File: config.mk
export PLATFORM = ihp-sg13g2
export DESIGN_NAME = ram_bist_ctrl
export DESIGN_NICKNAME = d
export VERILOG_FILES = /design/src/rtl/ram_bist_ctrl.sv
export SDC_FILE = /design/constraint.sdc
export NUM_CORES = 1
export LEC_CHECK = 0
export BUFFER_PORTS_ARGS = -buffer_cell sg13g2_buf_1
export CAP_MARGIN = 20
export CORE_UTILIZATION = 55
export DETAILED_ROUTE_END_ITERATION = 6
export GPL_ROUTABILITY_DRIVEN = 0
export HOLD_SLACK_MARGIN = 0.12
export PLACE_DENSITY = 0.79
export SETUP_SLACK_MARGIN = 0.15
export SYNTH_ARGS = -nofsm -noshare
export SYNTH_HDL_FRONTEND = slang
export SYNTH_SLANG_ARGS = --single-unit
File: constraint.sdc
create_clock -name clk -period 1.2 [get_ports clk]
set_input_delay 0.06 -clock clk [delete_from_list [all_inputs] [get_ports clk]]
set_output_delay 0.06 -clock clk [all_outputs]
set_load 0.05 [all_outputs]
File: src/rtl/ram_bist_ctrl.sv
// BIST sequencer for the 8-bit single-port RAM: write pattern, read back, compare.
// Optional macro RAM_BIST_COMPLEMENT_EN adds a second pass with the inverted pattern.
module ram_bist_ctrl #(
    parameter int ADDR_W = 8,
    parameter int DATA_W = 8,
    parameter int DEPTH  = 256,
    parameter logic [DATA_W-1:0] SEED = DATA_W'(8'hA5)
) (
    input  logic              clk,
    input  logic              rst_n,
    input  logic              start,
    output logic              busy,
    output logic              done,
    output logic              pass,
    output logic [ADDR_W-1:0] fail_addr,
    output logic [DATA_W-1:0] fail_data,
    output logic [ADDR_W-1:0] address,
    output logic              write_en,
    output logic [DATA_W-1:0] write_data,
    output logic              read_en,
    input  logic [DATA_W-1:0] read_data
);

`ifdef RAM_BIST_COMPLEMENT_EN
    typedef enum logic [2:0] {
        S_IDLE, S_WR_A, S_RD_A, S_WR_B, S_RD_B, S_DRAIN, S_DONE
    } state_t;
`else
    typedef enum logic [2:0] {
        S_IDLE, S_WR_A, S_RD_A, S_DRAIN, S_DONE
    } state_t;
`endif

    state_t              state_q, state_d;
    logic [ADDR_W-1:0]   cnt_q, cnt_d;
    logic                cmp_vld_q, cmp_vld_d;
    logic [ADDR_W-1:0]   cmp_addr_q, cmp_addr_d;
    logic [DATA_W-1:0]   cmp_exp_q, cmp_exp_d;
    logic                pass_q, pass_d;
    logic [ADDR_W-1:0]   fail_addr_q, fail_addr_d;
    logic [DATA_W-1:0]   fail_data_q, fail_data_d;

    logic                cnt_last;
    logic [DATA_W-1:0]   pat;
    logic                mismatch;

    assign cnt_last = (cnt_q == ADDR_W'(DEPTH - 1));
    assign pat      = DATA_W'(cnt_q) ^ SEED;
    assign mismatch = cmp_vld_q && (read_data != cmp_exp_q);

    assign busy      = (state_q != S_IDLE) && (state_q != S_DONE);
    assign done      = (state_q == S_DONE);
    assign pass      = pass_q;
    assign fail_addr = fail_addr_q;
    assign fail_data = fail_data_q;

    // State, counter, compare pipeline and result registers
    always_ff @(posedge clk or negedge rst_n) begin
        if (!rst_n) begin
            state_q     <= S_IDLE;
            cnt_q       <= '0;
            cmp_vld_q   <= 1'b0;
            cmp_addr_q  <= '0;
            cmp_exp_q   <= '0;
            pass_q      <= 1'b1;
            fail_addr_q <= '0;
            fail_data_q <= '0;
        end else begin
            state_q     <= state_d;
            cnt_q       <= cnt_d;
            cmp_vld_q   <= cmp_vld_d;
            cmp_addr_q  <= cmp_addr_d;
            cmp_exp_q   <= cmp_exp_d;
            pass_q      <= pass_d;
            fail_addr_q <= fail_addr_d;
            fail_data_q <= fail_data_d;
        end
    end

    // Sequencing, RAM port drive and first-mismatch capture
    always_comb begin
        state_d     = state_q;
        cnt_d       = cnt_q;
        cmp_vld_d   = 1'b0;
        cmp_addr_d  = cmp_addr_q;
        cmp_exp_d   = cmp_exp_q;
        pass_d      = pass_q;
        fail_addr_d = fail_addr_q;
        fail_data_d = fail_data_q;
        address     = '0;
        write_en    = 1'b0;
        write_data  = '0;
        read_en     = 1'b0;

        unique case (state_q)
            S_IDLE, S_DONE: begin
                if (start) begin
                    state_d     = S_WR_A;
                    cnt_d       = '0;
                    pass_d      = 1'b1;
                    fail_addr_d = '0;
                    fail_data_d = '0;
                end
            end
            S_WR_A: begin
                write_en   = 1'b1;
                address    = cnt_q;
                write_data = pat;
                cnt_d      = cnt_last ? '0 : cnt_q + ADDR_W'(1);
                if (cnt_last) state_d = S_RD_A;
            end
            S_RD_A: begin
                read_en    = 1'b1;
                address    = cnt_q;
                cmp_vld_d  = 1'b1;
                cmp_addr_d = cnt_q;
                cmp_exp_d  = pat;
                cnt_d      = cnt_last ? '0 : cnt_q + ADDR_W'(1);
`ifdef RAM_BIST_COMPLEMENT_EN
                if (cnt_last) state_d = S_WR_B;
`else
                if (cnt_last) state_d = S_DRAIN;
`endif
            end
`ifdef RAM_BIST_COMPLEMENT_EN
            S_WR_B: begin
                write_en   = 1'b1;
                address    = cnt_q;
                write_data = ~pat;
                cnt_d      = cnt_last ? '0 : cnt_q + ADDR_W'(1);
                if (cnt_last) state_d = S_RD_B;
            end
            S_RD_B: begin
                read_en    = 1'b1;
                address    = cnt_q;
                cmp_vld_d  = 1'b1;
                cmp_addr_d = cnt_q;
                cmp_exp_d  = ~pat;
                cnt_d      = cnt_last ? '0 : cnt_q + ADDR_W'(1);
                if (cnt_last) state_d = S_DRAIN;
            end
`endif
            S_DRAIN: begin
                state_d = S_DONE;
            end
            default: begin
                state_d = S_IDLE;
            end
        endcase

        // A mismatch ends the run at once; the read issued this cycle is dropped
        if (mismatch) begin
            state_d     = S_DONE;
            cnt_d       = '0;
            cmp_vld_d   = 1'b0;
            pass_d      = 1'b0;
            fail_addr_d = cmp_addr_q;
            fail_data_d = read_data;
        end
    end

endmodule

After elaboration in Yosys (flattened, before gate mapping)
Cells that the tools add are included.
{"block": "op_classes", "n_addsub": 1, "mul": 0, "n_div": 0, "n_lt_le_gt_ge": 0, "eq_ne": 10, "shifts": 0, "n_mux": 20, "n_bitwise": 1, "reduce_logical": 12}
{"cell": "$mux 8", "count": 8}
{"cell": "$pmux 8 s2", "count": 1}
{"cell": "$mux 3", "count": 4}
{"cell": "$ne 3x3->1 const B", "count": 4}
{"cell": "$pmux 3 s4", "count": 1}
{"cell": "$add 8x1->8 const B", "count": 1}
{"cell": "$eq 8x8->1 const B", "count": 1}
{"cell": "$ne 8x8->1", "count": 1}
{"cell": "$eq 3x2->1 const B", "count": 2}
{"cell": "$mux 1", "count": 6}
{"cell": "$reduce_bool 3->1", "count": 2}
{"cell": "$not 4->4", "count": 1}
{"cell": "$reduce_and 2->1", "count": 2}
{"cell": "$reduce_bool 2->1", "count": 2}
{"cell": "$reduce_or 2->1", "count": 2}
{"cell": "$eq 3x1->1 const B", "count": 1}
{"cell": "$eq 3x3->1 const B", "count": 1}
{"cell": "$logic_not 3->1", "count": 1}
{"cell": "$reduce_and 3->1", "count": 1}
{"cell": "$logic_and 1x1->1", "count": 2}
{"block": "word_totals", "reg_bits": 45, "latchBits": 0, "ramBits": 0, "mem_bits_ro": 0, "input_bits": 11, "word_cells": 52, "memories": 0}

Logic depth before layout (Yosys ltp)
{"block": "logic_depth", "ltp_word": 4, "ltp_mapped": 7, "mapped_depth_nobuf": 5}

Least setup slack after synthesis
OpenSTA, ideal clock, no wires.
{"block": "synth_timing", "kind": "reg2reg", "from": "register state_q[0]", "to": "register cnt_q[1]", "arrival_ps": 1278, "required_time_ps": 1082, "slack_ps": -196, "path_stages_with_launch": 5, "path_buffers": 0, "synth_period_minus_slack_ps": 1396, "cell_sequence": "dfrbpq_1 > xnor2_1 > nor3_1 > xor2_1 > and3_1"}
{"block": "synth_between", "elab_chain_cells": 4}
{"item": "start: declaration", "line": "34", "rtl": "state_t state_q, state_d;"}
{"item": "start signal: assignment", "line": "69", "rtl": "state_q <= state_d;"}
{"item": "$eq 3x3->1, or another cell as far along", "line": "95", "rtl": "unique case (state_q)"}
{"item": "$reduce_or 2->1 (on tied branches)"}
{"item": "$pmux 8 s2, or another cell as far along", "line": "95"}
{"item": "$mux 8 / $reduce_and 2->1 (equally long branches)"}
{"item": "end signal: assignment", "line": "70", "rtl": "cnt_q <= cnt_d;"}
{"item": "end: declaration", "line": "35", "rtl": "logic [ADDR_W-1:0] cnt_q, cnt_d;"}
Parallel ways exist; a longest one is shown, timed or not.
A chain may end at the register's enable or synchronous reset.

Final worst setup path
{"block": "layout_timing", "from": "register state_q[0]", "to": "output port write_data[2]"}
{"block": "layout_between", "elab_chain_cells": 2}
{"item": "$eq 3x1->1", "line": "95"}
{"item": "$mux 8", "line": "95"}
{"item": "end: declaration", "line": "19", "rtl": "output logic [DATA_W-1:0] write_data,"}
Every way passes these cells.

==> results.sh <==
export IMPL_status="complete, no violations"
export IMPL_grt_ovfl_total=0
export IMPL_path_class="reg2out"
export IMPL_setup_slack_ns=0.104
export IMPL_grt_pass1_wl_um=11800
export IMPL_vdd_drop_max_uv=2620
export IMPL_hold_depth=5
export IMPL_final_nets=315
export IMPL_yosys_warnings=1
export IMPL_n_tap_cell=0
export IMPL_multiInputGateArea_um2=1640
export IMPL_tightest_slew_ns=0.270
export IMPL_required_ns=1.14
export IMPL_yosysUniqueCellTypes=30
export IMPL_clock_latency_ns=0.22
export IMPL_diodes=0
export IMPL_worstPathArrival_ns=1.04
export IMPL_synth_top_flop_cell="dfrbpq_1"
export IMPL_syn_to_final_growth_pct=33.4
export IMPL_grt_pass1_vias=1816
export IMPL_critPathMaxStageDelay_ns=0.22
export IMPL_rows=21
export IMPL_r2r_start="cmp_addr_q[3]"
export IMPL_maxCapViolCount=0
export IMPL_hold_start="read_data[6]"
export IMPL_reg2regPathDepth=5
export IMPL_drv_fanout=0
export IMPL_slew_violations=0
export IMPL_leakage_nw=137
export IMPL_vias=1777
export IMPL_clock_skew_ns=0.00315
export IMPL_crit_path_max_fanout=6
export IMPL_drcViolationCount=0
export IMPL_min_delay_path_class="in2reg"
export IMPL_slew_headroom=0.893
export IMPL_firstDrtPassIters=4
export IMPL_die_y_um=118
export IMPL_cts_tree="done"
export IMPL_clk_pin_slew_ns=0.04
export IMPL_wl_metal2_um=4100
export IMPL_grt_use_total=0.0756
export IMPL_routed_wl_metal4_um=264
export IMPL_report_final_hold_viol_count=0
export IMPL_crit_family="buffers and inverters"
export IMPL_crit_path_top_delay_cell="dfrbpq_2"
export IMPL_seqCellArea_um2=2020
export IMPL_dieArea_um2=14000
export IMPL_postSynthAreaPerCell_um2=19.2
export IMPL_fmax_mhz=913
export IMPL_ioPinCount=48
export IMPL_period_share=0.913
export IMPL_rrSetupSlack_ns=0.11
export IMPL_cp_cell_sequence="buf_1 > nand2b_1 > nand2b_2 > buf_4 > nor2_2 > buf_8"
export IMPL_synth_nets=210
export IMPL_drive_gt1_frac=0.259
export IMPL_antenna_found_initial=0
export IMPL_critPathCaptureType="output port"
export IMPL_cts_max_level=3
export IMPL_startpoint_type="flip-flop"
export IMPL_synth_seq_cells=41
export IMPL_post_place_ws_ns=0.0600
export IMPL_core_um2=6550
export IMPL_initial_utilization=0.582
export IMPL_p_per_area_nw_per_um2=769
export IMPL_layout_cells_most_common="buf_1"
export IMPL_ant_nets=0
export IMPL_avgRoutedWirePerCell_um=24.6
export IMPL_cts_buffers=9
export IMPL_final_cell_mix="buf_1, dfrbpq_1, and2_1, buf_8"
export IMPL_hold_ws_ns=0.253
export IMPL_syn_inst=199
export IMPL_clockBufferDepth=2
export IMPL_dp_hpwl_um=5420
export IMPL_io_buffers=47
export IMPL_min_to="cmp_vld_q"
export IMPL_wl_metal3_um=3230
export IMPL_seq_area_frac_synth=0.527
export IMPL_syn_cell_area_um2=3810
export IMPL_clkSinkCount=41
export IMPL_post_place_cells=263
export IMPL_crit_buf_inv=3
export IMPL_total_power_mw=3.91
export IMPL_r2r_end="fail_data[6]"
export IMPL_finalSetupViolCount=0
export IMPL_rsz0062_at_grt="true"
export IMPL_cts_root_buf="buf_4"
export IMPL_drt_total_wl_um=7600
export IMPL_grt_max_degree=9
export IMPL_period_needed_ns=1.10
export IMPL_vias_per_cell=5.75
export IMPL_nFillCells=260
export IMPL_fin_cells=309
export IMPL_die_x_um=118
export IMPL_fin_tns_setup_ns=0
export IMPL_drt_iter0_drc=157
[worst reg2reg max path: stages (launching register included)]
cell and delay, ns:
dfrbpq_2 0.19, xor2_1 0.10, nor4_2 0.20, a21o_2 0.20, buf_8 0.11, mux2_2 0.17
[power by group]
group	switching (mW)	internal (mW)	total, mW
Clock	0.314	0.293	0.607
Sequential	0.0333	1.98	2.01
Combinational	0.698	0.595	1.29
[how the worst max path moves through the flow]
stage,startpoint,end,slack (ns),depth (start not counted)
floorplan,state_q[0],cnt_q[1],0.09,4
global placement,cmp_addr_q[3],fail_data[4],0.08,5
detailed placement,cmp_addr_q[3],fail_data[6],0.06,5
CTS,state_q[1],address[6],0.12,5
global route,state_q[0],write_data[2],0.02,6
finish,state_q[0],write_data[2],0.10,6
[final cells by class]
cell class | count | share of cell area
clock buffer | 9 | 0.0257
multi-input combinational | 137 | 0.322
timing repair buffer | 104 | 0.233
sequential | 41 | 0.398
inverter | 11 | 0.0143
clock inverter | 7 | 0.00749
[per-layer routing]
metal,vias to the layer above,global-route usage,part of all wire
Metal5,-,0,0
Metal4,0,0.00170,0.035
Metal3,52,0.112,0.43
Metal2,802,0.200,0.54
Metal1,923,-,-
[repair_timing]
action                                  4_1_cts  5_1_grt
setup buffers                                11        9
pin swaps                                     4       10
gates resized for setup                      38       43
endpoints found under the hold margin        11        0
endpoints found under the setup margin       36       54
hold buffers                                 10        0
[cell usage after synthesis (2+ instances only)]
cell type / n / area, um2
a21o_1: 3 / 38.1
a21oi_1: 11 / 99.8
a221oi_1: 3 / 43.5
a22oi_1: 2 / 21.7
and2_1: 27 / 245
and4_1: 3 / 43.5
buf_2: 4 / 36.3
buf_4: 2 / 29.0
buf_8: 2 / 47.2
dfrbpq_1: 41 / 2010
inv_1: 10 / 54.4
mux2_1: 15 / 272
mux2_2: 8 / 160
nand2_1: 12 / 87.1
nand2b_1: 5 / 45.4
nand3_1: 4 / 36.3
nand3b_1: 3 / 38.1
nor2_1: 10 / 72.6
nor3_1: 5 / 45.4
nor4_2: 2 / 43.5
o21ai_1: 9 / 81.6
xor2_1: 10 / 145
[metrics by stage]
step	cell area [um2]	util
3_5_place_dp	4260	0.650
5_1_grt	5080	0.776
4_1_cts	4810	0.734
3_3_place_gp	4260	0.650
6_report	5080	0.776
2_1_floorplan	3820	-
[kinds of logic after synthesis]
logic type | after synthesis | synth area share
AO/OA/AOI/OAI | 28 | 0.0747
AND/OR/NAND/NOR | 75 | 0.184
buffers and inverters | 21 | 0.0595
flip-flops | 41 | 0.527
XOR/XNOR | 11 | 0.0419
multiplexers | 23 | 0.113
[sequential cells by signal, indices dropped and copies added (netlist names)]
register	cells
cnt_q	8
cmp_exp_q	4
state_q	3
cmp_addr_q	8
fail_addr	8
cmp_vld_q	1
pass	1
fail_data	8
No activity file was read; power rests on OpenSTA's default activity.
